### src/rtl/sdp_ram_rd_arb_pkg.sv
// Shared constants for the simple dual-port RAM read-arbitration controller:
// FSM state codes and helpers for the read latency and index widths.
package sdp_ram_rd_arb_pkg;

    localparam logic [1:0] ST_CLR   = 2'd0;
    localparam logic [1:0] ST_RUN   = 2'd1;
    localparam logic [1:0] ST_DRAIN = 2'd2;

    // Read latency of port B: one cycle for the array read, one more with the output register.
    function automatic int read_latency(input bit out_reg);
        return out_reg ? 2 : 1;
    endfunction

    function automatic int idx_width(input int n);
        return (n > 1) ? $clog2(n) : 1;
    endfunction

endpackage

### src/rtl/sdp_ram_rd_arb_rr_arb.sv
// NR-way round-robin arbiter: the search starts just after the last winner;
// the pointer moves only when a grant is issued.
module sdp_ram_rd_arb_rr_arb
    import sdp_ram_rd_arb_pkg::*;
#(
    parameter  int NR = 2,
    localparam int IW = idx_width(NR)
) (
    input  logic          Ck,
    input  logic          Rst_N,
    input  logic          en,
    input  logic [NR-1:0] req,
    output logic [NR-1:0] gnt,
    output logic          gnt_vld,
    output logic [IW-1:0] gnt_idx
);

    logic [IW-1:0] ptr;

    always_comb begin
        int            c;
        logic [IW-1:0] ci;
        // NOTE: every output gets a default first, so no path through the block infers a latch.
        gnt     = '0;
        gnt_vld = 1'b0;
        gnt_idx = '0;
        c       = 0;
        ci      = '0;
        // Scan farthest candidate first so the nearest requester after ptr wins the last write.
        for (int k = NR; k >= 1; k--) begin
            c = int'(ptr) + k;
            if (c >= NR) c = c - NR;
            ci = c[IW-1:0];
            if (en && req[ci]) begin
                gnt_vld = 1'b1;
                gnt_idx = ci;
            end
        end
        if (gnt_vld) gnt[gnt_idx] = 1'b1;
    end

    always_ff @(posedge Ck) begin
        if (!Rst_N)       ptr <= IW'(NR - 1);
        else if (gnt_vld) ptr <= gnt_idx;
    end

endmodule

### src/rtl/sdp_ram_rd_arb.sv
// Controller for one simple dual-port block RAM: array clear, one write stream,
// and round-robin sharing of the registered read port with latency-matched responses.
module sdp_ram_rd_arb
    import sdp_ram_rd_arb_pkg::*;
#(
    parameter int    AW      = 4,
    parameter int    DW      = 8,
    parameter int    NR      = 2,
    parameter string OR      = "TRUE",
    parameter bit    CLR_RST = 1'b1
) (
    input  logic             Ck,
    input  logic             Rst_N,
    input  logic             Clr_Req,
    output logic             Clr_Busy,
    input  logic             Wr_Vld,
    output logic             Wr_Rdy,
    input  logic [AW-1:0]    Wr_Ad,
    input  logic [DW-1:0]    Wr_D,
    input  logic [NR-1:0]    Rq_Vld,
    output logic [NR-1:0]    Rq_Rdy,
    input  logic [NR*AW-1:0] Rq_Ad,
    output logic [NR-1:0]    Rs_Vld,
    output logic [DW-1:0]    Rs_D,
    output logic             A_CE,
    output logic             A_WE,
    output logic [AW-1:0]    A_Ad,
    output logic [DW-1:0]    A_WD,
    output logic             B_CE,
    output logic [AW-1:0]    B_Ad,
    input  logic [DW-1:0]    B_RD
);

    localparam int RL = read_latency(OR == "TRUE");
    localparam int IW = idx_width(NR);

    logic [1:0]    state;
    logic [AW-1:0] clr_cnt;
    logic          run;
    logic          arb_vld;
    logic [IW-1:0] arb_idx;
    logic [NR-1:0] arb_gnt;
    logic [RL-1:0] tag_vld;
    logic [IW-1:0] tag_idx [RL];

    // Every output is forced low while reset is asserted, including the combinational ones.
    assign run      = Rst_N && (state == ST_RUN);
    assign Clr_Busy = Rst_N && (state != ST_RUN);
    assign Wr_Rdy   = run;
    assign Rq_Rdy   = arb_gnt;
    assign B_CE     = Rst_N;
    assign B_Ad     = arb_vld ? Rq_Ad[arb_idx*AW +: AW] : '0;
    assign Rs_Vld   = (Rst_N && tag_vld[RL-1]) ? (NR'(1) << tag_idx[RL-1]) : '0;
    assign Rs_D     = (Rst_N && tag_vld[RL-1]) ? B_RD : '0;

    sdp_ram_rd_arb_rr_arb #(.NR(NR)) u_rr_arb (
        .Ck      (Ck),
        .Rst_N   (Rst_N),
        .en      (run),
        .req     (Rq_Vld),
        .gnt     (arb_gnt),
        .gnt_vld (arb_vld),
        .gnt_idx (arb_idx)
    );

    always_comb begin
        A_CE = 1'b0;
        A_WE = 1'b0;
        A_Ad = '0;
        A_WD = '0;
        if (Rst_N && state == ST_CLR) begin
            A_CE = 1'b1;
            A_WE = 1'b1;
            A_Ad = clr_cnt;
        end else if (run) begin
            A_CE = Wr_Vld;
            A_WE = Wr_Vld;
            A_Ad = Wr_Ad;
            A_WD = Wr_D;
        end
    end

    always_ff @(posedge Ck) begin
        if (!Rst_N) begin
            state   <= CLR_RST ? ST_CLR : ST_RUN;
            clr_cnt <= '0;
        end else begin
            case (state)
                ST_CLR: begin
                    clr_cnt <= clr_cnt + 1'b1;
                    if (clr_cnt == '1) state <= ST_RUN;
                end
                ST_RUN:   if (Clr_Req) state <= ST_DRAIN;
                ST_DRAIN: if (tag_vld == '0) state <= ST_CLR;
                default:  state <= ST_RUN;
            endcase
        end
    end

    // NOTE: only the valid bits of the tag pipe need reset; the index bits are ignored while invalid.
    always_ff @(posedge Ck) begin
        if (!Rst_N) begin
            tag_vld <= '0;
        end else begin
            tag_vld[0] <= arb_vld;
            for (int s = 1; s < RL; s++) tag_vld[s] <= tag_vld[s-1];
        end
    end

    always_ff @(posedge Ck) begin
        tag_idx[0] <= arb_idx;
        for (int s = 1; s < RL; s++) tag_idx[s] <= tag_idx[s-1];
    end

endmodule

### config.mk
export PLATFORM = asap7
export DESIGN_NAME = sdp_ram_rd_arb
export DESIGN_NICKNAME = d
export VERILOG_FILES = /design/src/rtl/sdp_ram_rd_arb_pkg.sv /design/src/rtl/sdp_ram_rd_arb_rr_arb.sv /design/src/rtl/sdp_ram_rd_arb.sv
export SDC_FILE = /design/constraint.sdc
export NUM_CORES = 1
export LEC_CHECK = 0
export CAP_MARGIN = 20
export CORE_UTILIZATION = 40
export CORNER = TC
export CTS_CLUSTER_DIAMETER = 15
export CTS_CLUSTER_SIZE = 24
export DETAILED_ROUTE_END_ITERATION = 8
export DONT_BUFFER_PORTS = 1
export PLACE_DENSITY = 0.64
export RECOVER_POWER = 25
export SLEW_MARGIN = 20
export SYNTH_ARGS = -nofsm -noshare
export SYNTH_HDL_FRONTEND = slang
export SYNTH_HIERARCHICAL = 1
export SYNTH_MINIMUM_KEEP_SIZE = 0
export SYNTH_SLANG_ARGS = --single-unit
### constraint.sdc
# times in ps, capacitances in fF
create_clock -name Ck -period 310 [get_ports Ck]
set_input_delay 15.5 -clock Ck [delete_from_list [all_inputs] [get_ports Ck]]
set_output_delay 15.5 -clock Ck [all_outputs]
set_load 0.5 [all_outputs]
==> metrics.yaml, run 1 <==
status:
  status: "finished clean"
cells_and_area:
  area_growth_pct: 10.2
  antennaDiodeCount: 0
  final_cell_mix: "20 x AND2x2, 20 x AND3x1, 11 x BUFx2, 11 x DFFHQNx1, 10 x INVx1"
  fill_cells: 154
  nets: 144
  drive_above_1_share_pct: 49.5
critical_path:
  rrSetupSlack_ps: 106
  crit_path_max_fanout: 16
  worstSetupPathType: "reg2out"
  r2r_end: "tag_idx[0][0]$_DFF_P_"
  cp-start-kind: "register"
  crit_path_end_kind: "output port"
  arrival_ps: 276
  reg2reg_depth: 5
  worstPathRequired_ps: 295
  r2r-start: "state[0]$_SDFFE_PN0P_"
timing:
  rsz0062_at_grt: "no"
  final.setup.tns_ps: 0
  slew_headroom_pct: 78.7
  drv_slew: 0
  layout_setup_ws_ps: 18.4
  worst_clock_skew_ps: 2.64
  worst_pin_slew_ps: 68.0
  min_period_over_period_pct: 94.1
  hold_violations: 0
  fmax_ghz: 3.43
  period_needed_ps: 292
  setup-violations-final: 0
place:
  dp_slack_ps: 57.4
  hpwl_um: 209
  gp_congestion: 0.563
  portBuffers: 0
floorplan:
  dieArea_sq_um: 55.8
  core_area_sq_um: 27.7
  fp.dieW_um: 7.47
  io_pins: 67
  rows: 19
  die_h_um: 7.47
  initial_core_util_pct: 43.2
logic_synthesis:
  yosysTopAreaCellShare_pct: 26.8
  synth_top_cells_by_area: "DFFHQNx1 27%, AND2x2 15%, AND3x1 15%"
  yosys_warnings: 33
  synth_seq_area_share_pct: 26.8
  syn_area_sq_um: 12.0
  ys_seq_elements: 11
  syn_avg_cell_area_sq_um: 0.113
  syn-num-nets: 140
  syn_inst: 106
  yosysUniqueCellTypes: 25
  synth_top_area_cell: "DFFHQNx1"
global_route:
  grt_pass1_wl_um: 391
  busiest_layer: "M3"
  overflow: 0
  grt_util_m4_pct: 3.99
  use_m2_pct: 8.09
  grt_usage_pct: 5.32
  m3_usage_pct: 9.61
  grt_pass1_vias: 955
  grt_max_degree: 17
clock_tree:
  cts_tree: "done"
  cts.clk_slew.worst_paths_ps: 21
  cts_buffers: 3
  cts_buffer_depth: 2
  insertion_delay_ps: 40
  cts_sinks: 11
  root_buffer: "BUFx2"
  h-tree-depth: 1
flow_run:
  maxCapViolCount: 0
routing:
  drt_iter0_drc: 18
  post_drt_wl_per_cell_um: 1.73
  drc_errors: 0
  firstDrtPassIters: 2
  vias: 916
  avgViaCountPerCell: 6.23
  antenna_left: 0
  totalWireLength_um: 255
power_and_ir_drop:
  p_total_uw: 79.3
  internal-power_uw: 60.6
  p_leak_nw: 12.6
  seq_power_share_pct: 55.7
  powerDensity_nw_per_um2: 6010
  switching_share_pct: 23.6
  p_sw_uw: 18.7
  combPwrFrac_pct: 10.3
  irDropWorstVdd_mv: 2.44
  clock_power_share_pct: 34.0
worst_hold_path:
  min_path_type: "in2reg"
  whs_endpoint: "u_rr_arb/ptr$_SDFFE_PN1P_"
  min_path_cells: 2
  hp-start: "Rst_N"
==> cell type report <==
class                           count  area [sq um]  share of cell area [%]
Clock buffer                        4         0.292                    2.21
Inverter                           12         0.569                    4.31
Multi-Input combinational cell     74          7.42                    56.2
Sequential cell                    11          3.21                    24.3
Tap cell                           38          1.11                    8.40
Timing Repair Buffer                8         0.598                    4.53
==> timing repair <==
action,CTS,global route
endpoints found under the hold margin,10,1
hold buffers,5,1
endpoints found under the setup margin,0,2
resized for setup,0,1
setup buffers,0,0
==> power by group through the flow <==
stage	combinational [mW]	sequential [mW]	clock [mW]
2_1_floorplan	0.00791	0.0456	0
3_3_place_gp	0.00628	0.0458	0
3_5_place_dp	0.00637	0.0458	0
4_1_cts	0.00792	0.0441	0.0274
5_1_grt	0.00855	0.0441	0.0292
6_report	0.00816	0.0442	0.0269
==> worst max-delay path, stage by stage (launching register included) <==
cell      delay (ps)
DFFHQNx1          61
INVx3             28
AND2x2            34
NAND2x2           12
AOI21x1           27
INVx1             25
AO21x1            27
AND2x2            19
==> synthesized netlist by cell type, drive strengths merged <==
library cell,instances
AO21,7
AND3,21
AOI21,2
INV,12
OR5,1
AND4,1
AOI211,1
OR4,1
BUF,9
DFFHQN,11
NAND2,2
OA21,9
OA211,2
NOR2,4
XNOR2,1
AND5,1
AND2,21
==> routing by layer <==
metal / share of wire, % / wire (um)
M7: 0 / 0
M4: 13 / 32
M2: 27 / 69
M5: 16 / 41
M3: 43 / 110
M6: 0 / 0
==> sequential cells by signal, summed over array words and instances, names as in the netlist <==
register      flops
tag_vld           2
state             2
u_rr_arb/ptr      1
clr_cnt           4
tag_idx           2
==> how the worst max path moves through the flow <==
| stage | from | to | cells after the start |
|---|---|---|---|
| floorplan | state[1]$_SDFFE_PN0P_ | B_Ad[0] | 8 |
| global route | state[0]$_SDFFE_PN0P_ | B_Ad[0] | 7 |
| CTS | state[1]$_SDFFE_PN0P_ | B_Ad[1] | 7 |
| global placement | state[1]$_SDFFE_PN0P_ | B_Ad[0] | 7 |
| finish | state[0]$_SDFFE_PN0P_ | B_Ad[1] | 7 |
| detailed placement | state[1]$_SDFFE_PN0P_ | B_Ad[1] | 7 |
==> cells by family after synthesis <==
| logic type | share of synthesized area (%) |
|---|---|
| buf+inv | 11.2 |
| compound gates | 18.3 |
| simple gates | 42.4 |
| flops | 26.8 |
| xor+xnor | 1.34 |
==> metrics by stage <==
stage               area, sq um  cells  hold WS, ps  util, %
finish                     13.2    147         2.68     47.6
floorplan                  12.0    106         20.7        -
CTS                        13.1    146         1.46     47.4
global placement           12.5    137         19.3     45.1
detailed placement         12.5    137         20.5     45.1
global route               13.2    147         1.07     47.6
No activity file was read; power rests on OpenSTA's default activity.
==> inputs of run 2 (changes only) <==
--- a/config.mk
+++ b/config.mk
@@ -6,12 +6,15 @@
 export NUM_CORES = 1
 export LEC_CHECK = 0
 export CAP_MARGIN = 20
+export CORE_MARGIN = 1
 export CORE_UTILIZATION = 40
 export CORNER = TC
+export CTS_BUF_LIST = BUFx8_ASAP7_75t_R
 export CTS_CLUSTER_DIAMETER = 15
 export CTS_CLUSTER_SIZE = 24
 export DETAILED_ROUTE_END_ITERATION = 8
 export DONT_BUFFER_PORTS = 1
+export GPL_TIMING_DRIVEN = 0
 export PLACE_DENSITY = 0.64
 export RECOVER_POWER = 25
 export SLEW_MARGIN = 20
==> run 2 against run 1 <==
Combinational power rose by 11%; wire length rose by 3.1%; clock skew decreased by 1.7 ps; register-to-register slack got worse by 6 ps; global-route usage grew 0.45 points; via count increased by 1.5%; die area unchanged; clock power up 83%; count of clock-buffer cells in the layout decreased by 1; highest routed layer unchanged.
==> metrics.yaml, run 2 (synthesized netlist as in run 1, its figures left out) <==
place:
  hpwl_um: 219  # was 209 um
  postPlaceCellArea_sq_um: 13.1  # was 12.5 sq um
  gp_congestion: 0.540  # was 0.563
  dp_slack_ps: 18.0  # was 57.4 ps
  portBuffers: 0  # unchanged
timing:
  fmax_ghz: 3.41  # was 3.43 GHz
  min_period_over_period_pct: 94.5  # was 94.1%
  layout_setup_ws_ps: 17.1  # was 18.4 ps
  worst_pin_slew_ps: 56.1  # was 68.0 ps
  slew_headroom_pct: 82.5  # was 78.7%
  period_needed_ps: 293  # was 292 ps
  drv_slew: 0  # unchanged
  final.setup.tns_ps: 0  # unchanged
  hold_violations: 0  # unchanged
  rsz0062_at_grt: "no"  # unchanged
  worst_clock_skew_ps: 0.976  # was 2.64 ps
  setup-violations-final: 0  # unchanged
critical_path:
  crit_path_end_kind: "output port"  # unchanged
  crit_path_top_delay_cell: "DFFHQNx2"  # was DFFHQNx1
  r2r-start: "state[1]$_SDFFE_PN0P_"  # was state[0]$_SDFFE_PN0P_
  arrival_ps: 277  # was 276 ps
  crit_path_max_fanout: 14  # was 16
  crit_chain: "AND2x2 -> AND2x4 -> NAND2x2 -> AOI21x1 -> AND2x2 -> AO21x1 -> AND2x2"  # was INVx3 -> AND2x2 -> NAND2x2 -> AOI21x1 -> INVx1 -> AO21x1 -> AND2x2
  cp-start-kind: "register"  # unchanged
  rrSetupSlack_ps: 100  # was 106 ps
  r2r_end: "u_rr_arb/ptr$_SDFFE_PN1P_"  # was tag_idx[0][0]$_DFF_P_
  worstPathRequired_ps: 295  # about the same
  worstSetupPathType: "reg2out"  # unchanged
  reg2reg_depth: 6  # was 5
  slowest_delay_ps: 59  # was 61 ps
  worst_path_most_repeated_cell: "AND2x2"  # unchanged
worst_hold_path:
  whs_endpoint: "tag_idx[0][0]$_DFF_P_"  # was u_rr_arb/ptr$_SDFFE_PN1P_
  hp-start: "Rq_Vld[1]"  # was Rst_N
  min_path_type: "in2reg"  # unchanged
  min_path_cells: 3  # was 2
cells_and_area:
  top_register: "clr_cnt"  # unchanged
  finalCoreUtilization_pct: 50.2  # was 47.6%
  drive_above_1_share_pct: 52.6  # was 49.5%
  antennaDiodeCount: 0  # unchanged
  final_cell_mix: "20 x AND2x2, 20 x AND3x1, 10 x BUFx2, 10 x DFFHQNx1"  # was 20 x AND2x2, 20 x AND3x1, 11 x BUFx2, 11 x DFFHQNx1, 10 x INVx1
  fill_cells: 165  # was 154
  largest_reg_flops: 4  # unchanged
  stdcell_area_sq_um: 13.9  # was 13.2 sq um
  nets: 149  # was 144
  area_growth_pct: 16.2  # was 10.2%
status:
  status: "finished clean"  # unchanged
power_and_ir_drop:
  irDropWorstVdd_mv: 4.23  # was 2.44 mV
  p_leak_nw: 14.0  # was 12.6 nW
  p_total_uw: 103  # was 79.3 uW
  powerDensity_nw_per_um2: 7400  # was 6010 nW/um^2
floorplan:
  fp.dieW_um: 7.47  # unchanged
  die_h_um: 7.47  # unchanged
  initial_core_util_pct: 43.2  # unchanged
  dieArea_sq_um: 55.8  # unchanged
  core_area_sq_um: 27.7  # unchanged
  rows: 19  # unchanged
  io_pins: 67  # unchanged
routing:
  m2_length_um: 73  # was 69 um
  vias: 930  # was 916
  drt_iter0_drc: 19  # was 18
  drc_errors: 0  # unchanged
  antenna_left: 0  # unchanged
  wl_m4_um: 36  # was 32 um
  firstDrtPassIters: 2  # unchanged
  post_drt_wl_per_cell_um: 1.73  # about the same
  avgViaCountPerCell: 6.12  # was 6.23
  totalWireLength_um: 263  # was 255 um
  wl_m3_um: 113  # was 110 um
global_route:
  grt_pass1_vias: 979  # was 955
  grt_max_degree: 11  # was 17
  grt_usage_pct: 5.77  # was 5.32%
  grt_pass1_wl_um: 406  # was 391 um
  overflow: 0  # unchanged
clock_tree:
  cts.clk_slew.worst_paths_ps: 12  # was 21 ps
  cts_tree: "done"  # unchanged
  cts_sinks: 11  # unchanged
  h-tree-depth: 1  # unchanged
  cts_buffer_depth: 2  # unchanged
  cts_buffers: 3  # unchanged
  root_buffer: "BUFx8"  # was BUFx2
  insertion_delay_ps: 43  # was 40 ps
flow_run:
  maxCapViolCount: 0  # unchanged
==> run 2: cell types whose count changed in the layout (fill, tap and decap cells not counted) <==
cell and change:
BUFx8 +3, DFFHQNx1 -1, INVx2 +2, NAND2x1 +1
NAND2x2 -1, BUFx6f +1, BUFx2 -1, DFFHQNx2 +1
INVx1 -1, BUFx3 +1
==> run 2: per-stage QoR <==
step	hold slack, ps	instances
CTS	2.70	154
global placement	23.5	144
global route	3.95	152
floorplan	20.7	106
detailed placement	23.7	144
finish	3.72	152
==> run 2: how the worst max path moves through the flow <==
stage | from | end | depth (start not counted)
final | state[1]$_SDFFE_PN0P_ | B_Ad[1] | 7
after CTS | state[0]$_SDFFE_PN0P_ | B_Ad[1] | 9
after floorplan | state[1]$_SDFFE_PN0P_ | B_Ad[0] | 8
after global placement | state[1]$_SDFFE_PN0P_ | B_Ad[0] | 8
after global routing | state[1]$_SDFFE_PN0P_ | B_Ad[1] | 7
after detailed placement | state[1]$_SDFFE_PN0P_ | B_Ad[1] | 8
==> run 2: report_power, final <==
part	switching [mW]	internal (mW)	total, mW
clock	0.0156	0.0335	0.0491
sequential	0.00128	0.0434	0.0447
combinational	0.00417	0.00490	0.00908
==> run 2: timing repair <==
action	CTS	global route
setup endpoints to repair	4	4
pin swaps	0	0
setup buffers	2	0
hold buffers	4	0
hold endpoints to repair	4	0
cloned	0	0
gates resized for setup	3	0
==> run 2: layout make-up <==
| class | count | area (sq um) | area share, % |
|---|---|---|---|
| multi-input combinational | 74 | 7.36 | 52.9 |
| inverter | 12 | 0.583 | 4.19 |
| clock inverter | 1 | 0.0583 | 0.419 |
| buffer | 7 | 0.598 | 4.30 |
| tap | 38 | 1.11 | 7.97 |
| clock buffer | 3 | 0.525 | 3.77 |
| sequential | 11 | 3.22 | 23.2 |
| timing repair buffer | 6 | 0.452 | 3.25 |
==> run 2: critical path, delay by kind of cell (launching register included) <==
kind / cells / cell delay [ps]
and+or+nand+nor: 5 / 133
AOI/OAI and AO/OA: 2 / 41
DFF: 1 / 59
==> run 2: metal layers <==
metal / GRT usage, % / up-vias / share of wire, %
M7: 0 / - / 0
M6: 0 / 0 / 0
M5: 5.03 / 0 / 15
M4: 5.43 / 56 / 14
M3: 10.6 / 87 / 43
M2: 7.89 / 420 / 28
M1: - / 367 / -
==> inputs of run 3 (changes only) <==
--- a/config.mk
+++ b/config.mk
@@ -7,7 +7,7 @@
 export LEC_CHECK = 0
 export CAP_MARGIN = 20
 export CORE_MARGIN = 1
-export CORE_UTILIZATION = 40
+export CORE_UTILIZATION = 55
 export CORNER = TC
 export CTS_BUF_LIST = BUFx8_ASAP7_75t_R
 export CTS_CLUSTER_DIAMETER = 15
@@ -15,7 +15,7 @@
 export DETAILED_ROUTE_END_ITERATION = 8
 export DONT_BUFFER_PORTS = 1
 export GPL_TIMING_DRIVEN = 0
-export PLACE_DENSITY = 0.64
+export PLACE_DENSITY = 0.8
 export RECOVER_POWER = 25
 export SLEW_MARGIN = 20
 export SYNTH_ARGS = -nofsm -noshare
==> run 3 against run 2 <==
First-iteration DRC count is 11% lower; register-to-register slack better by 3 ps; fmax is 0.12% lower; total power is 0.77% lower; wire length is 0.38% higher; via count is 1.9% lower; combinational power is 1% lower; sequential share of layout area is 0.47 points higher; critical endpoint unchanged; largest cell class unchanged; largest power group unchanged.
==> metrics.yaml, run 3 (synthesized netlist as in run 1, its figures left out) <==
status:
  status: "finished clean"  # unchanged
timing:
  slew_headroom_pct: 82.0  # was 82.5%
  layout_setup_ws_ps: 16.8  # was 17.1 ps
  final.setup.tns_ps: 0  # unchanged
  min_period_over_period_pct: 94.6  # was 94.5%
  worst_pin_slew_ps: 57.6  # was 56.1 ps
  setup-violations-final: 0  # unchanged
  holdWs_ps: 0.718  # was 3.72 ps
  period_needed_ps: 293  # about the same
  fmax_ghz: 3.41  # about the same
  hold_violations: 0  # unchanged
  rsz0062_at_grt: "no"  # unchanged
  drv_slew: 0  # unchanged
  worst_clock_skew_ps: 0.766  # was 0.976 ps
clock_tree:
  cts_tree: "done"  # unchanged
  cts_buffers: 3  # unchanged
  cts_buffer_depth: 2  # unchanged
  h-tree-depth: 1  # unchanged
  insertion_delay_ps: 42  # was 43 ps
  root_buffer: "BUFx8"  # unchanged
  cts_sinks: 11  # unchanged
  cts.clk_slew.worst_paths_ps: 11  # was 12 ps
place:
  portBuffers: 0  # unchanged
  gp_congestion: 0.536  # was 0.540
  hpwl_um: 220  # was 219 um
  dp_slack_ps: 17.8  # was 18.0 ps
  placed_cells: 138  # was 144
critical_path:
  reg2reg_depth: 6  # unchanged
  worstPathRequired_ps: 295  # about the same
  crit_path_max_fanout: 14  # unchanged
  r2r-start: "state[0]$_SDFFE_PN0P_"  # was state[1]$_SDFFE_PN0P_
  worstSetupPathType: "reg2out"  # unchanged
  rrSetupSlack_ps: 103  # was 100 ps
  r2r_end: "tag_idx[0][0]$_DFF_P_"  # was u_rr_arb/ptr$_SDFFE_PN1P_
  crit_path_end_kind: "output port"  # unchanged
  arrival_ps: 278  # was 277 ps
  cp-start-kind: "register"  # unchanged
routing:
  totalWireLength_um: 264  # was 263 um
  avgViaCountPerCell: 6.29  # was 6.12
  antenna_left: 0  # unchanged
  post_drt_wl_per_cell_um: 1.82  # was 1.73 um
  drt_iter0_drc: 17  # was 19
  vias: 912  # was 930
  drc_errors: 0  # unchanged
  firstDrtPassIters: 2  # unchanged
cells_and_area:
  final_cell_mix: "20 x AND2x2, 20 x AND3x1, 10 x INVx1, 10 x BUFx2, 10 x DFFHQNx1"  # was 20 x AND2x2, 20 x AND3x1, 10 x BUFx2, 10 x DFFHQNx1
  finalNonFillerCells: 145  # was 152
  area_growth_pct: 13.9  # was 16.2%
  fill_cells: 126  # was 165
  top_register: "clr_cnt"  # unchanged
  nets: 148  # was 149
  largest_reg_flops: 4  # unchanged
  drive_above_1_share_pct: 51.3  # was 52.6%
  antennaDiodeCount: 0  # unchanged
worst_hold_path:
  min_path_cells: 2  # was 3
  hp-start: "Rq_Vld[0]"  # was Rq_Vld[1]
  whs_endpoint: "u_rr_arb/ptr$_SDFFE_PN1P_"  # was tag_idx[0][0]$_DFF_P_
  min_path_type: "in2reg"  # unchanged
floorplan:
  initial_core_util_pct: 60.4  # was 43.2%
  rows: 16  # was 19
  core_area_sq_um: 19.8  # was 27.7 sq um
  die_h_um: 6.67  # was 7.47 um
  dieArea_sq_um: 44.4  # was 55.8 sq um
  io_pins: 67  # unchanged
  fp.dieW_um: 6.67  # was 7.47 um
global_route:
  grt_usage_pct: 7.26  # was 5.77%
  overflow: 0  # unchanged
  grt_pass1_vias: 973  # was 979
  grt_pass1_wl_um: 402  # was 406 um
  grt_max_degree: 11  # unchanged
power_and_ir_drop:
  p_leak_nw: 13.8  # was 14.0 nW
  irDropWorstVdd_mv: 2.71  # was 4.23 mV
  powerDensity_nw_per_um2: 7490  # was 7400 nW/um^2
flow_run:
  maxCapViolCount: 0  # unchanged
-- run 3: cell count changes in the layout (fill, tap and decap cells not counted), sizes merged --
cell / before / now
BUF: 16 / 15
-- run 3: report_power, final --
| group | leakage (nW) | internal (mW) | total (mW) | switching (mW) |
|---|---|---|---|---|
| Combinational | 10.6 | 0.00490 | 0.00899 | 0.00408 |
| Clock | 0.742 | 0.0333 | 0.0484 | 0.0151 |
| Sequential | 2.47 | 0.0434 | 0.0447 | 0.00128 |
-- run 3: stage by stage --
stage	instance area, sq um	power (mW)	util, %
after floorplan	12.0	0.0535	-
after global placement	12.9	0.0541	65.1
after detailed placement	12.9	0.0543	65.1
after CTS	13.9	0.103	70.3
after global routing	13.6	0.104	68.8
final	13.6	0.102	68.8
-- run 3: repair_timing --
item                                   4_1_cts  5_1_grt
setup endpoints to repair                    4        4
endpoints found under the hold margin        4        0
hold buffers                                 4        0
resized for setup                            3        0
pin swaps                                    0        2
setup buffers                                1        0
gates cloned                                 0        0
-- run 3: layout make-up --
class	instances	area (sq um)	share of cell area, %
multi-input cells	74	7.36	54.0
flip-flops and latches	11	3.22	23.6
well taps	32	0.933	6.84
plain buffers	7	0.598	4.39
inverters	12	0.583	4.28
clock buffers	3	0.525	3.85
repair buffers	5	0.365	2.67
clock inverters	1	0.0437	0.321
-- run 3: critical path, stage by stage, from the launching register on --
cell,delay [ps]
DFFHQNx2,59
AND2x2,40
AND2x4,31
NAND2x2,15
AOI21x1,21
AND2x2,29
AO21x1,21
AND2x2,19
-- run 3: how the worst max path moves through the flow --
stage,depth (start not counted),slack (ps),end,start
final,7,17,B_Ad[1],state[1]$_SDFFE_PN0P_
after global placement,8,22,B_Ad[0],state[1]$_SDFFE_PN0P_
after global routing,7,6,B_Ad[0],state[1]$_SDFFE_PN0P_
after detailed placement,8,18,B_Ad[0],state[1]$_SDFFE_PN0P_
after floorplan,8,37,B_Ad[0],state[1]$_SDFFE_PN0P_
after CTS,9,0.7,B_Ad[0],state[0]$_SDFFE_PN0P_
-- run 3: per-layer routing --
layer / global-route usage [%] / share of wire [%] / vias to the layer above / wire length, um
M1: - / - / 365 / -
M2: 12.5 / 31 / 436 / 83
M3: 14.1 / 39 / 88 / 104
M4: 5.44 / 20 / 23 / 53
M5: 3.98 / 8.7 / 0 / 23
M6: 0 / 0 / 0 / 0
M7: 0 / 0 / - / 0
